--- src/rtl/ifetch_queue_if.sv ---
// Fetch-side bus of the instruction prefetch queue: redirect request,
// instruction handshake toward the fetch stage and the instruction SRAM port.
// The master modport is the queue; the slave modport is its environment.
interface ifetch_queue_if;
   logic        redirect_valid;
   logic [31:0] redirect_pc;
   logic        inst_valid;
   logic        inst_ready;
   logic [31:0] inst_data;
   logic [31:0] inst_pc;
   logic        isram_en;
   logic [13:0] isram_addr;
   logic [31:0] isram_dataout;

   modport master (
      input  redirect_valid,
      input  redirect_pc,
      input  inst_ready,
      input  isram_dataout,
      output inst_valid,
      output inst_data,
      output inst_pc,
      output isram_en,
      output isram_addr
   );

   modport slave (
      output redirect_valid,
      output redirect_pc,
      output inst_ready,
      output isram_dataout,
      input  inst_valid,
      input  inst_data,
      input  inst_pc,
      input  isram_en,
      input  isram_addr
   );
endinterface

--- src/rtl/ifetch_queue.sv ---
// Instruction prefetch queue. Issues sequential word reads to a one-cycle
// latency instruction SRAM, buffers returned words with their byte address in
// a small FIFO and hands them to the fetch stage over valid/ready. A redirect
// flushes both the buffered entries and the read still in flight.
//
// Stage _p0 is the SRAM request (fetch_pc drives the address); stage _p1 is
// the returning read, tracked by vld_p1/pc_p1 and written into the FIFO.
// Issue is credit based: buffered entries plus the in-flight read never
// exceed DEPTH, so a returning word always has a free slot.
module ifetch_queue #(
   parameter int unsigned DEPTH    = 4,
   parameter logic [31:0] RESET_PC = 32'h0000_0000
) (
   input  logic           clk,
   input  logic           rst,
   ifetch_queue_if.master bus
);

   localparam int AW = (DEPTH > 1) ? $clog2(DEPTH) : 1;
   localparam int NW = AW + 1;
   localparam int CW = AW + 2;
   localparam logic [CW-1:0] DEPTH_C = CW'(DEPTH);

   // Byte address forced onto a word boundary.
   function automatic logic [31:0] align_word(input logic [31:0] pc);
      return {pc[31:2], 2'b00};
   endfunction

   // Next sequential word address; wraps modulo 2^32.
   function automatic logic [31:0] next_word(input logic [31:0] pc);
      return pc + 32'd4;
   endfunction

   // Request stage
   logic [31:0]   fetch_pc;
   logic          issue;

   // Response stage
   logic          vld_p1;
   logic [31:0]   pc_p1;

   // FIFO storage and bookkeeping
   logic [31:0]   data_mem [DEPTH];
   logic [31:0]   pc_mem   [DEPTH];
   logic [AW-1:0] rd_ptr;
   logic [AW-1:0] wr_ptr;
   logic [NW-1:0] count;

   logic          head_vld;
   logic          pop;
   logic          push;
   logic [CW-1:0] occ;

   // Handshake decode and credit check; a pop in this cycle frees its slot
   // immediately so a full queue resumes issuing without a bubble.
   always_comb begin
      head_vld = (count != '0);
      pop      = head_vld && bus.inst_ready && !bus.redirect_valid;
      push     = vld_p1 && !bus.redirect_valid;
      occ      = CW'(count) + CW'(vld_p1) - CW'(pop);
      issue    = !rst && !bus.redirect_valid && (occ < DEPTH_C);
   end

   assign bus.inst_valid = head_vld;
   assign bus.inst_data  = data_mem[rd_ptr];
   assign bus.inst_pc    = pc_mem[rd_ptr];
   assign bus.isram_en   = issue;
   assign bus.isram_addr = fetch_pc[15:2];

   // Control state: fetch pointer, in-flight flag, FIFO pointers and count.
   // Reset and redirect both empty the queue and kill the in-flight read.
   always_ff @(posedge clk) begin
      if (rst) begin
         fetch_pc <= align_word(RESET_PC);
         vld_p1   <= 1'b0;
         rd_ptr   <= '0;
         wr_ptr   <= '0;
         count    <= '0;
      end else if (bus.redirect_valid) begin
         fetch_pc <= align_word(bus.redirect_pc);
         vld_p1   <= 1'b0;
         rd_ptr   <= '0;
         wr_ptr   <= '0;
         count    <= '0;
      end else begin
         vld_p1 <= issue;
         if (issue) begin
            fetch_pc <= next_word(fetch_pc);
         end
         if (push) begin
            wr_ptr <= wr_ptr + AW'(1);
         end
         if (pop) begin
            rd_ptr <= rd_ptr + AW'(1);
         end
         count <= count + NW'(push) - NW'(pop);
      end
   end

   // Datapath: remember the issued address and capture the returning word.
   always_ff @(posedge clk) begin
      if (issue) begin
         pc_p1 <= fetch_pc;
      end
      if (push) begin
         data_mem[wr_ptr] <= bus.isram_dataout;
         pc_mem[wr_ptr]   <= pc_p1;
      end
   end

endmodule

--- src/flat_wrapper.sv ---
// flat-port wrapper written by rule: the top's interface ports become plain ports
module ifetch_queue_flat 
#(
   parameter int unsigned DEPTH    = 4,
   parameter logic [31:0] RESET_PC = 32'h0000_0000
)
  (clk, rst, bus_redirect_valid, bus_redirect_pc, bus_inst_ready, bus_isram_dataout, bus_inst_valid, bus_inst_data, bus_inst_pc, bus_isram_en, bus_isram_addr);
  ifetch_queue_if bus_i ();
  input  logic clk;
  input  logic rst;
  input wire logic [$bits(bus_i.redirect_valid)-1:0] bus_redirect_valid;
  input wire logic [$bits(bus_i.redirect_pc)-1:0] bus_redirect_pc;
  input wire logic [$bits(bus_i.inst_ready)-1:0] bus_inst_ready;
  input wire logic [$bits(bus_i.isram_dataout)-1:0] bus_isram_dataout;
  output wire logic [$bits(bus_i.inst_valid)-1:0] bus_inst_valid;
  output wire logic [$bits(bus_i.inst_data)-1:0] bus_inst_data;
  output wire logic [$bits(bus_i.inst_pc)-1:0] bus_inst_pc;
  output wire logic [$bits(bus_i.isram_en)-1:0] bus_isram_en;
  output wire logic [$bits(bus_i.isram_addr)-1:0] bus_isram_addr;
  assign bus_i.redirect_valid = bus_redirect_valid;
  assign bus_i.redirect_pc = bus_redirect_pc;
  assign bus_i.inst_ready = bus_inst_ready;
  assign bus_i.isram_dataout = bus_isram_dataout;
  assign bus_inst_valid = bus_i.inst_valid;
  assign bus_inst_data = bus_i.inst_data;
  assign bus_inst_pc = bus_i.inst_pc;
  assign bus_isram_en = bus_i.isram_en;
  assign bus_isram_addr = bus_i.isram_addr;
  ifetch_queue #(.DEPTH(DEPTH), .RESET_PC(RESET_PC)) u_core (.clk(clk), .rst(rst), .bus(bus_i));
endmodule
--- config.mk ---
export PLATFORM = asap7
export DESIGN_NAME = ifetch_queue_flat
export DESIGN_NICKNAME = d
export VERILOG_FILES = /design/src/rtl/ifetch_queue_if.sv /design/src/rtl/ifetch_queue.sv /design/src/flat_wrapper.sv
export SDC_FILE = /design/constraint.sdc
export NUM_CORES = 1
export LEC_CHECK = 0
export BUFFER_PORTS_ARGS = -buffer_cell BUFx2_ASAP7_75t_R
export CAP_MARGIN = 20
export CORE_MARGIN = 1
export CORE_UTILIZATION = 35
export CORNER = TC
export CTS_BUF_LIST = BUFx4_ASAP7_75t_R BUFx8_ASAP7_75t_R BUFx16f_ASAP7_75t_R
export DETAILED_ROUTE_END_ITERATION = 12
export PLACE_DENSITY = 0.61
export SLEW_MARGIN = 30
export SYNTH_ARGS = -nofsm -noshare
export SYNTH_HDL_FRONTEND = slang
export SYNTH_SLANG_ARGS = --single-unit
--- constraint.sdc ---
# times in ps, capacitances in fF
create_clock -name clk -period 370 [get_ports clk]
set_input_delay 37 -clock clk [delete_from_list [all_inputs] [get_ports clk]]
set_output_delay 37 -clock clk [all_outputs]
set_load 2 [all_outputs]
---- Word-level counts from Yosys, hierarchy flattened ----
Memories as Yosys holds them, arrays and structs flattened. A register that Yosys moved wholly into a read port is not among the register bits.
Index checks and enable logic that the tools add are counted.
cells by class
  add/subtract/negate cells ............... 7
  reductions and logical operators ........ 10
  order comparisons ....................... 1
  multiplexer cells ....................... 8
operators by type and width
  kind                                                         number
  two-way mux 32 bit                                           2
  adder 32 x 3 -> 32 bit (second input constant)               1
  two-way mux 2 bit                                            4
  logical AND 1 bit                                            5
  adder 2 x 1 -> 2 bit (second input constant)                 2
  adder 3 x 1 -> 4 bit                                         1
  less-than comparator 4 x 3 -> 1 bit (second input constant)  1
  subtractor 4 x 1 -> 4 bit                                    1
  adder 3 x 1 -> 3 bit                                         1
  nonzero test 3 bit                                           1
  subtractor 3 x 1 -> 3 bit                                    1
  zero test 1 bit                                              2
  two-way mux 1 bit                                            2
  nonzero test 2 bit                                           1
  OR reduction 2 bit                                           1
storage, ports and cells
  output and inout port bits .............. 80
  bits in writable memories ............... 256
  register bits ........................... 72
  logic and storage cells ................. 35
  bits of input ports ..................... 68
  memories kept ........................... 2
memories
  name             depth  bits a word  read ports  clocked after Yosys merged registers in  wr ports  RTL line            source
  u_core.data_mem  4      32           1           1                                        1         ifetch_queue.sv:43  logic [31:0] data_mem [DEPTH];
  u_core.pc_mem    4      32           1           1                                        1         ifetch_queue.sv:44  logic [31:0] pc_mem [DEPTH];

---- Depth between registers and ports, before layout ----
Gate-level depths: netlist of run 1.
  depth in word-level cells ............... 8
  mapped depth ............................ 9
  gate-level depth less buffers ........... 9

---- Worst setup path before layout of run 1 ----
Ideal clock, no wire load.
  path kind ............................... register to register
  start point ............................. register u_core.count[1]
  end point ............................... register u_core.pc_p1[12]
  arrival ................................. 299.4 ps
  path buffers ............................ 3
  path slack .............................. 52.6 ps
  stages on the path, launching flop included .. 9
  setup time .............................. 18.1 ps
  period minus slack after synthesis ...... 317.4 ps
  cell sequence ........................... DFFHQNx1 OR2x2 AO21x1 AO22x1 BUFx2 NAND2x1 BUFx3 BUFx2 OA21x2
between the ends
  cells in the longest elaborated chain, start to end .. 6
  elaborated cells on any way between the ends .. 7
  classes of those cells .................. add/sub (2); order compare (1); reduce/logical (4)
ends and longest elaborated chain
  what                                                                          RTL line             source
  from (decl)                                                                   ifetch_queue.sv:47   logic [NW-1:0] count;
  from (signal assigned)                                                        ifetch_queue.sv:96   count <= count + NW'(push) - NW'(pop);
  parallel branches: the longest is 3 deep, another holds adder 3 x 1 -> 4 bit  --
  subtractor 4 x 1 -> 4 bit (*)                                                 ifetch_queue.sv:60   occ = CW'(count) + CW'(vld_p1) - CW'(pop);
  less-than comparator 4 x 3 -> 1 bit (*)                                       ifetch_queue.sv:61   issue = !rst && !bus.redirect_valid && (occ < DEPTH_C);
  logical AND 1 bit (*)                                                         ifetch_queue.sv:61
  to (signal assigned)                                                          ifetch_queue.sv:103  pc_p1 <= fetch_pc;
  to (decl)                                                                     ifetch_queue.sv:40   logic [31:0] pc_p1;
Mark *: on every way between the ends.
A chain may end at the register's enable or synchronous reset.

==> run metrics, run 1 <==
HP Class=primary input to flop; Die Wd=~27 um; Synth Warn #=1; P&R area growth vs syn=14.6%; Critical Path Sink=bus_inst_pc[21]; Final Max Tran Viols=0; ratio of cells with drive above 1 in the final layout=a little over a third; Iteration-0 DRC Markers=312; Vias=approximately 15000; Setup-failing EPs final=0; CTS tree=built; Initial Util=a little over a third; Die Ht=roughly 27 um; Worst Setup End Kind=output port; Post-Synthesis Cell Area=212 um2; synth top area cells=DFFHQNx1 (44%), AO21x1 (11%), NAND2x1 (6.1%), NOR2x1 (6.0%), AND2x2 (5.5%); Max Clock Freq=~2800 MHz; Initial DRT Pass Iterations=4; drt via density=a little over 7; DRC=0; Worst Path Required=about 330 ps; PwrDens=between 10000 and 15000 nW/um2; top cells by count, synth=DFFHQNx1 (318), AO21x1 (267), INVx1 (160), NAND2x1 (147), NOR2x1 (146); WS Path Type=flop to output port; diode count=0; r2r endpoint=u_core.fetch_pc[22]; clock buffer depth=3; Worst EP arrival=about 320 ps; first-pass GRT wire length=between 7000 and 8000 um; ys async rst share=0%; RSZ-0062 raised after global routing=true; Clock Skew=6.53 ps; Root Driver=BUFx8; io pins=between 100 and 150; post-synth top area cell=DFFHQNx1; GP Congestion=0.546; row cnt=90; later-pin clock latency in the skew report=88 ps; reg2reg start=u_core.fetch_pc[5]; Hold Crit Depth=4; Antenna Nets Post-Route=0; Primary FF master, synth=DFFHQNx1; H-tree depth=1; reg-to-reg setup timing slack=between 20 and 30 ps; post-synthesis cell type count=40; vias in the first global route=13400; DR WL/cell=2.30 um; Fill cells=2912; post-route minimum period=361 ps; Core Box Area=597 um2; most frequent cell after synthesis=DFFHQNx1; Max Cap Viol=0; status=finished, final reports clean; Setup TNS Final=0 ps; die area=about 710 um2; CTS Buf Count=19; Leak=235 nW; Seq/Total Area, Yosys=43.8%; Worst Setup Start Kind=flop; PortBufs=~140; final core utilization=approximately two fifths; largest net degree at the start of global routing=69; Final Hold Viols=0; crit path max fanout=8; Reg2Reg Depth=7; Worst-Margin Slew=between 100 and 150 ps; Synth top area share=43.8%; nets@finish=1950; relative slew slack=a little over half; dpl hpwl=roughly 2800 um; Yosys reg bits=between 300 and 400; grt ovf=0; all-layer global routing usage=between 7 and 8%; clk sink count=approximately 320; drt total wl=4760 um; Post-Syn Area per Cell=between 0.1 and 0.15 um2; CTS clock-pin slew for the worst setup and hold paths=~18 ps; Tcrit/Tclk final=a little over nine tenths; Synth Instances=1675; maximum VDD drop=3.81 mV
==> worst min path at each step <==
stage                                        end                   from  slack (ps)
after floorplan              u_core.fetch_pc[27]    bus_redirect_pc[27]          43
after global placement       u_core.pc_mem[2][6]    u_core.pc_mem[2][6]          54
after detailed placement     u_core.pc_mem[2][7]    u_core.pc_mem[2][7]          55
after CTS                 u_core.data_mem[3][26]  bus_isram_dataout[26]         0.3
after global routing      u_core.data_mem[0][10]  bus_isram_dataout[10]         0.1
final                        u_core.fetch_pc[10]    bus_redirect_pc[10]           5
==> flip-flops by register name, indices dropped and copies added, names as in the netlist, named ones only <==
name and count:
u_core.count 3, u_core.data_mem 128, u_core.fetch_pc 30, u_core.pc_mem 120, u_core.pc_p1 30, u_core.rd_ptr 2
u_core.vld_p1 1, u_core.wr_ptr 2
==> power breakdown <==
| group | internal [mW] | switching [mW] |
|---|---|---|
| Combinational | 0.269 | 0.204 |
| Sequential | 1.20 | 0.0908 |
| Clock | 0.385 | 0.369 |
==> per-stage QoR <==
step	setup slack [ps]	hold WS [ps]	instance area (um2)	total power [mW]	cells
floorplan	52.6	43.3	212	1.66	1676
global placement	43.6	54.4	222	1.76	1901
detailed placement	40.9	54.9	222	1.77	1901
CTS	-4.28	0.272	240	2.53	2054
global route	-3.45	0.133	243	2.59	2071
finish	8.76	4.72	243	2.52	2071
==> cell families after synthesis <==
family	after synthesis	share of synthesized area, %
AND/OR/NAND/NOR	500	21.0
XOR/XNOR	9	0.681
AO/OA/AOI/OAI	552	26.5
flip-flops	318	43.8
other	1	0.0206
adder cells (fa/ha/maj)	1	0.0964
buffers and inverters	294	7.97
==> area by class of cell <==
class / count / area, um2 / share of cell area, %
multi-input combinational: 1062 / 102 / 42.1
sequential: 318 / 92.8 / 38.2
timing repair buffer: 315 / 27.6 / 11.4
inverter: 162 / 7.22 / 2.97
clock buffer: 24 / 6.60 / 2.72
tap: 180 / 5.25 / 2.16
clock inverter: 7 / 0.846 / 0.349
tie: 2 / 0.0875 / 0.0361
timing repair inverter: 1 / 0.0583 / 0.0240
==> cell usage in the layout, fill, tap and decap left out, types with 2 or more instances in the layout <==
cell type / count
OA211x2: 71
BUFx8: 4
AO22x2: 2
BUFx2: 243
AND2x2: 134
AOI211x1: 3
AO31x2: 2
OR2x2: 9
AO221x1: 2
AOI21x1: 72
NOR3x1: 4
BUFx16f: 23
INVx2: 5
BUFx6f: 11
AO22x1: 6
BUFx4: 4
AO32x1: 14
AOI22x1: 2
OAI21x1: 4
INVx6: 2
INVx1: 159
AND3x1: 20
AO21x1: 267
DFFHQNx1: 316
NAND2x1: 146
AND4x1: 3
OR4x1: 8
INVx5: 2
OR3x1: 22
OA21x2: 103
BUFx4f: 3
BUFx12f: 3
BUFx3: 41
NOR2x1: 146
OA31x2: 2
XNOR2x2: 6
TIELOx1: 2
BUFx10: 6
XOR2x2: 3
OR5x1: 3
==> timing repair <==
| action | CTS | global route |
|---|---|---|
| setup endpoints to repair | 60 | 57 |
| hold buffers | 116 | 3 |
| gates resized for setup | 24 | 21 |
| setup buffers | 2 | 7 |
| cloned | 4 | 8 |
| endpoints found under the hold margin | 156 | 3 |
| pin swaps | 16 | 20 |
==> worst max-delay path, stage by stage (launching register included) <==
cell and delay [ps]:
DFFHQNx3 68, BUFx6f 25, BUFx6f 21, BUFx16f 24, NAND2x1 8, OA211x2 35, AO21x1 28, BUFx3 23
==> routing by layer <==
layer	wire length, um	track usage [%]	up-vias
M7	0	0	-
M6	0	0	0
M5	108	1.23	0
M4	351	1.66	89
M3	2220	15.4	666
M2	2080	19.0	8148
M1	-	-	5906
Note: power is estimated with default switching activity, not from simulation.
==> inputs of run 2 (changes only) <==
--- a/config.mk
+++ b/config.mk
@@ -12,6 +12,7 @@
 export CORNER = TC
 export CTS_BUF_LIST = BUFx4_ASAP7_75t_R BUFx8_ASAP7_75t_R BUFx16f_ASAP7_75t_R
 export DETAILED_ROUTE_END_ITERATION = 12
+export GPL_ROUTABILITY_DRIVEN = 0
 export PLACE_DENSITY = 0.61
 export SLEW_MARGIN = 30
 export SYNTH_ARGS = -nofsm -noshare
==> constraint.sdc (replaced) <==
# times in ps, capacitances in fF
create_clock -name clk -period 375 [get_ports clk]
set_input_delay 37.5 -clock clk [delete_from_list [all_inputs] [get_ports clk]]
set_output_delay 37.5 -clock clk [all_outputs]
set_load 2 [all_outputs]
==> run metrics, run 2 (synthesis gave the netlist of run 1 again) <==
Reg power frac=51.6% (+0.3 points); first-pass GRT wire length=7000 um (-0.68%); die area=708 um2 (unchanged); Final Hold Viols=0 (unchanged); row cnt=90 (unchanged); PortBufs=143 (unchanged); overall power=2.47 mW (-1.9%); Worst Setup Slack, final=9.90 ps (+1.14 ps); Vias=14600 (-1.5%); Largest Register=u_core.data_mem; M2 WL=1970 um (-5.2%); worst path bufs/invs=3 (-1); DR WL/cell=2.21 um (-3.9%); Worst EP arrival=328 ps (+3 ps); final core utilization=40.0% (-0.61 points); commonest non-fill, non-tap cell in the layout=DFFHQNx1; Setup-failing EPs final=0 (unchanged); Leak=224 nW (-4.3%); Core Box Area=597 um2 (unchanged); most frequent cells in the layout=DFFHQNx1 (316), AO21x1 (267), BUFx2 (255), INVx1 (159); io pins=148 (unchanged); Initial DRT Pass Iterations=4 (unchanged); Final Max Tran Viols=0 (unchanged); clk sink count=318 (unchanged); ratio of cells with drive above 1 in the final layout=36.1% (-0.41 points); Max Clock Freq=2740 MHz; DP Worst Slack=45.5 ps (+4.57 ps); drt via density=7.08 (-0.93%); post-route minimum period=between 300 and 400 ps; Reg2Reg Depth=8 (+1); reg-to-reg setup timing slack=28 ps (+2 ps); dpl hpwl=2870 um (+1.3%); Worst Setup Start Kind=flop; power share of the combinational group=18.6% (-0.2 points); RSZ-0062 raised after global routing=false; Tcrit/Tclk final=about 97%; Root Driver=BUFx8; critical path's largest stage delay=71 ps (+3 ps); WS Path Type=flop to output port; maximum VDD drop=4.05 mV (+6.4%); PwrDens=10300 nW/um2 (-0.40%); Worst Setup End Kind=output port; Hold Crit Depth=4 (unchanged); Die Wd=26.6 um (unchanged); Clock Skew=9.75 ps (+3.22 ps); Worst-Margin Slew=147 ps (+0.641 ps); grt ovf=0 (unchanged); DR WL M4=357 um (+1.7%); crit-path cells=BUFx6f -> BUFx10 -> OA211x2 -> AO21x1 -> BUFx2; crit path max fanout=37 (+29); drt total wl=4540 um (-4.5%); Worst Path Required=338 ps (+5 ps); net switching power figure=0.645 mW (-2.8%); largest net degree at the start of global routing=63 (-8.7%); vias in the first global route=13700 (+2.3%); Int Power=1.82 mW (-1.6%); Slowest cell on crit path=DFFHQNx3; Sw Share=26.1% (-0.25 points); H-tree depth=1 (unchanged); Antenna Nets Post-Route=0 (unchanged); Setup TNS Final=0 ps (unchanged); clock share of power=29.8% (-0.2 points); clock buffer depth=3 (unchanged); Die Ht=26.6 um (unchanged); Crit path depth=5 (-2); relative slew slack=54.0% (-0.20 points); DRC=0 (unchanged); status=finished, final reports clean; routed wl M3=2120 um (-4.5%); Initial Util=35.5% (unchanged); Iteration-0 DRC Markers=296 (-5.1%); later-pin clock latency in the skew report=92 ps (+4 ps); diode count=0 (unchanged); all-layer global routing usage=7.54% (-0.13 points); non-filler cells, final=2059 (-0.58%); CTS Buf Count=19 (unchanged); max FFs per register=128 (unchanged); Largest regs=u_core.data_mem: 128 flops, u_core.pc_mem: 120 flops; P&R area growth vs syn=12.8%; nets@finish=1936 (-0.72%); HP Class=primary input to flop; CTS tree=built; Max Cap Viol=0 (unchanged); crit-path leading delay family=buffers and inverters; dpl cells=1907 (+0.32%); CTS clock-pin slew for the worst setup and hold paths=17 ps (about the same)
run 2: cell types whose count changed in the layout (fill, tap and decap cells not counted), sizes merged:
cell,change
INV,+2
CKINVDC,-1
BUF,-13
run 2: layer usage:
| layer | up-vias | track usage, % | part of all wire [%] |
|---|---|---|---|
| M6 | 0 | 0 | 0 |
| M4 | 89 | 1.63 | 7.9 |
| M2 | 7961 | 18.6 | 43 |
| M3 | 657 | 15.1 | 47 |
| M7 | - | 0 | 0 |
| M5 | 0 | 1.31 | 2.1 |
| M1 | 5880 | - | - |
run 2: worst paths after layout:
path                         start                     end
min          bus_isram_dataout[29]  u_core.data_mem[0][29]
min reg2reg   u_core.pc_mem[1][23]    u_core.pc_mem[1][23]
max                           flop       bus_inst_data[11]
max reg2reg        u_core.count[0]     u_core.fetch_pc[16]
run 2: tightest hold or removal path, stage by stage:
cell and delay (ps):
BUFx2 15, BUFx2 19, AND2x2 19, AO21x1 17
run 2: cell type report:
type,count,area (um2)
clock buffers,25,6.71
clock inverters,8,0.554
fillers,2860,358
inverters,162,7.19
multi-input cells,1062,102
flip-flops and latches,318,92.8
well taps,180,5.25
tie cells,2,0.0875
repair buffers,301,24.2
repair inverters,1,0.0583
run 2: power groups by stage:
stage | clock [mW] | sequential [mW] | combinational, mW
finish | 0.735 | 1.27 | 0.460
global route | 0.776 | 1.28 | 0.486
CTS | 0.747 | 1.28 | 0.463
detailed placement | 0 | 1.31 | 0.440
global placement | 0 | 1.31 | 0.436
floorplan | 0 | 1.29 | 0.341
run 2: timing repair:
item,in CTS,in global routing
setup endpoints to repair,62,24
cloned,0,1
pin swaps,0,1
hold buffers,109,3
hold endpoints to repair,157,3
resized for setup,3,7
setup buffers,5,1
run 2: metrics by stage:
stage | hold slack (ps) | cell area [um2]
2_1_floorplan | 43.8 | 212
3_3_place_gp | 54.4 | 223
3_5_place_dp | 54.9 | 223
4_1_cts | 0.0749 | 238
5_1_grt | 0.137 | 239
6_report | 2.67 | 239
==> inputs of run 3 (changes only) <==
--- a/config.mk
+++ b/config.mk
@@ -7,13 +7,15 @@
 export LEC_CHECK = 0
 export BUFFER_PORTS_ARGS = -buffer_cell BUFx2_ASAP7_75t_R
 export CAP_MARGIN = 20
+export CELL_PAD_IN_SITES_DETAIL_PLACEMENT = 0
+export CELL_PAD_IN_SITES_GLOBAL_PLACEMENT = 1
 export CORE_MARGIN = 1
 export CORE_UTILIZATION = 35
 export CORNER = TC
 export CTS_BUF_LIST = BUFx4_ASAP7_75t_R BUFx8_ASAP7_75t_R BUFx16f_ASAP7_75t_R
 export DETAILED_ROUTE_END_ITERATION = 12
 export GPL_ROUTABILITY_DRIVEN = 0
-export PLACE_DENSITY = 0.61
+export PLACE_DENSITY_LB_ADDON = 0.2
 export SLEW_MARGIN = 30
 export SYNTH_ARGS = -nofsm -noshare
 export SYNTH_HDL_FRONTEND = slang
==> run metrics, run 3 (synthesis gave the netlist of run 1 again) <==
clk sink count=318 (unchanged); dpl hpwl=2870 um (-0.32%); Antenna Nets Post-Route=0 (unchanged); later-pin clock latency in the skew report=89 ps (-3 ps); final hold slack=4.04 ps (+1.37 ps); Largest regs=u_core.data_mem: 128 flops, u_core.pc_mem: 120 flops; Vias=14500 (-0.80%); PortBufs=143 (unchanged); clock buffer depth=3 (unchanged); DR WL/cell=2.30 um (+4.4%); reg2reg start=u_core.fetch_pc[5]; ratio of cells with drive above 1 in the final layout=35.8% (-0.31 points); Worst-Margin Slew=187 ps (+39.4 ps); PwrDens=10400 nW/um2 (+1.2%); diode count=0 (unchanged); fin area=239 um2 (+0.16%); final core utilization=40.1% (+0.066 points); CTS clock-pin slew for the worst setup and hold paths=18 ps (about the same); crit path max fanout=96 (+160%); vias in the first global route=13300 (-2.5%); die area=708 um2 (unchanged); first-pass GRT wire length=7140 um (+2.1%); Setup-failing EPs final=11 (+11); Final Hold Viols=0 (unchanged); overall power=2.50 mW (+1.3%); CTS Buf Count=19 (unchanged); reg-to-reg setup timing slack=34 ps (+6 ps); row cnt=90 (unchanged); Initial Util=35.5% (unchanged); HP Class=primary input to flop; r2r endpoint=u_core.fetch_pc[22]; Worst Setup Slack, final=-19.5 ps (-29.4 ps); H-tree depth=1 (unchanged); largest net degree at the start of global routing=97 (+54%); Worst Setup Start Kind=flop; Die Wd=26.6 um (unchanged); failing checks=negative setup slack; DRC=0 (unchanged); status=complete, but fails checks; relative slew slack=41.7% (-12 points); WS Path Type=flop to output port; Largest Register=u_core.data_mem; Core Box Area=597 um2 (unchanged); Root Driver=BUFx8; post-route minimum period=394 ps (+29.4 ps); Max Clock Freq=2540 MHz (-7.4%); Reg2Reg Depth=7 (-1); Clock Skew=8.37 ps (-1.37 ps); drt via density=7.06 (-0.37%); nets@finish=1927 (-0.46%); grt ovf=0 (unchanged); commonest non-fill, non-tap cell in the layout=DFFHQNx1; maximum VDD drop=3.45 mV (-15%); Worst EP arrival=357 ps (+29 ps); Final Max Tran Viols=0 (unchanged); drt total wl=4720 um (+3.9%); io pins=148 (unchanged); max FFs per register=128 (unchanged); P&R area growth vs syn=13.0%; Setup TNS Final=-141 ps (-141 ps); all-layer global routing usage=7.81% (+0.27 points); RSZ-0062 raised after global routing=true; Die Ht=26.6 um (unchanged); Max Cap Viol=0 (unchanged); Critical Path Sink=bus_inst_pc[28]; most frequent cells in the layout=DFFHQNx1 (316), AO21x1 (267), BUFx2 (251), INVx1 (159); Worst Path Required=338 ps (about the same); Worst Setup End Kind=output port; Iteration-0 DRC Markers=364 (+23%); CTS tree=built; Initial DRT Pass Iterations=4 (unchanged); Area after DPL=222 um2 (-0.20%); Tcrit/Tclk final=105% (+7.8 points); Leak=226 nW (+0.85%)
## run 3: worst min path at each step
stage / start / endpoint / cells past startpoint
2_1_floorplan: bus_redirect_pc[27] / u_core.fetch_pc[27] / 2
3_3_place_gp: u_core.pc_mem[2][17] / u_core.pc_mem[2][17] / 1
3_5_place_dp: u_core.pc_mem[2][18] / u_core.pc_mem[2][18] / 1
4_1_cts: bus_isram_dataout[26] / u_core.data_mem[2][26] / 4
5_1_grt: bus_redirect_pc[5] / u_core.fetch_pc[5] / 4
6_report: bus_redirect_pc[21] / u_core.fetch_pc[21] / 4
## run 3: final cells by class
type,count,area (um2)
Multi-Input combinational cell,1062,102
Tie cell,2,0.0875
Clock inverter,5,0.379
Timing Repair inverter,1,0.0583
Tap cell,180,5.25
Inverter,162,7.17
Clock buffer,28,7.30
Fill cell,2914,358
Sequential cell,318,92.8
Timing Repair Buffer,292,24.2
## run 3: metal layers
layer,track usage (%),up-vias,wire length (um)
M1,-,5862,-
M2,19.6,7995,2130
M3,15.5,521,2200
M4,1.85,92,302
M5,1.01,0,87
M6,0,0,0
M7,0,-,0
## run 3: worst max-delay path, stage by stage (launching register included)
cell,delay (ps)
DFFHQNx3,84
BUFx16f,41
OA211x2,58
AO21x1,25
BUFx2,24
## run 3: report_power, final
| part | leakage [nW] | switching, mW | internal, mW |
|---|---|---|---|
| clock network | 11.6 | 0.360 | 0.411 |
| registers | 71.5 | 0.0899 | 1.18 |
| logic | 143 | 0.198 | 0.259 |
| total | 226 | 0.648 | 1.85 |
## run 3: repair_timing
item,in CTS,in global routing
gates cloned,1,3
hold buffers,109,0
pin swaps,0,6
gates resized for setup,7,7
endpoints found under the setup margin,56,53
setup buffers,3,1
hold endpoints to repair,157,0
## run 3: per-stage QoR
stage                     instances  worst slack (ps)
after floorplan                1676              57.6
after global placement         1900              46.1
after detailed placement       1900              44.3
after CTS                      2046             -4.35
after global routing           2050             -12.2
final                          2050             -19.5
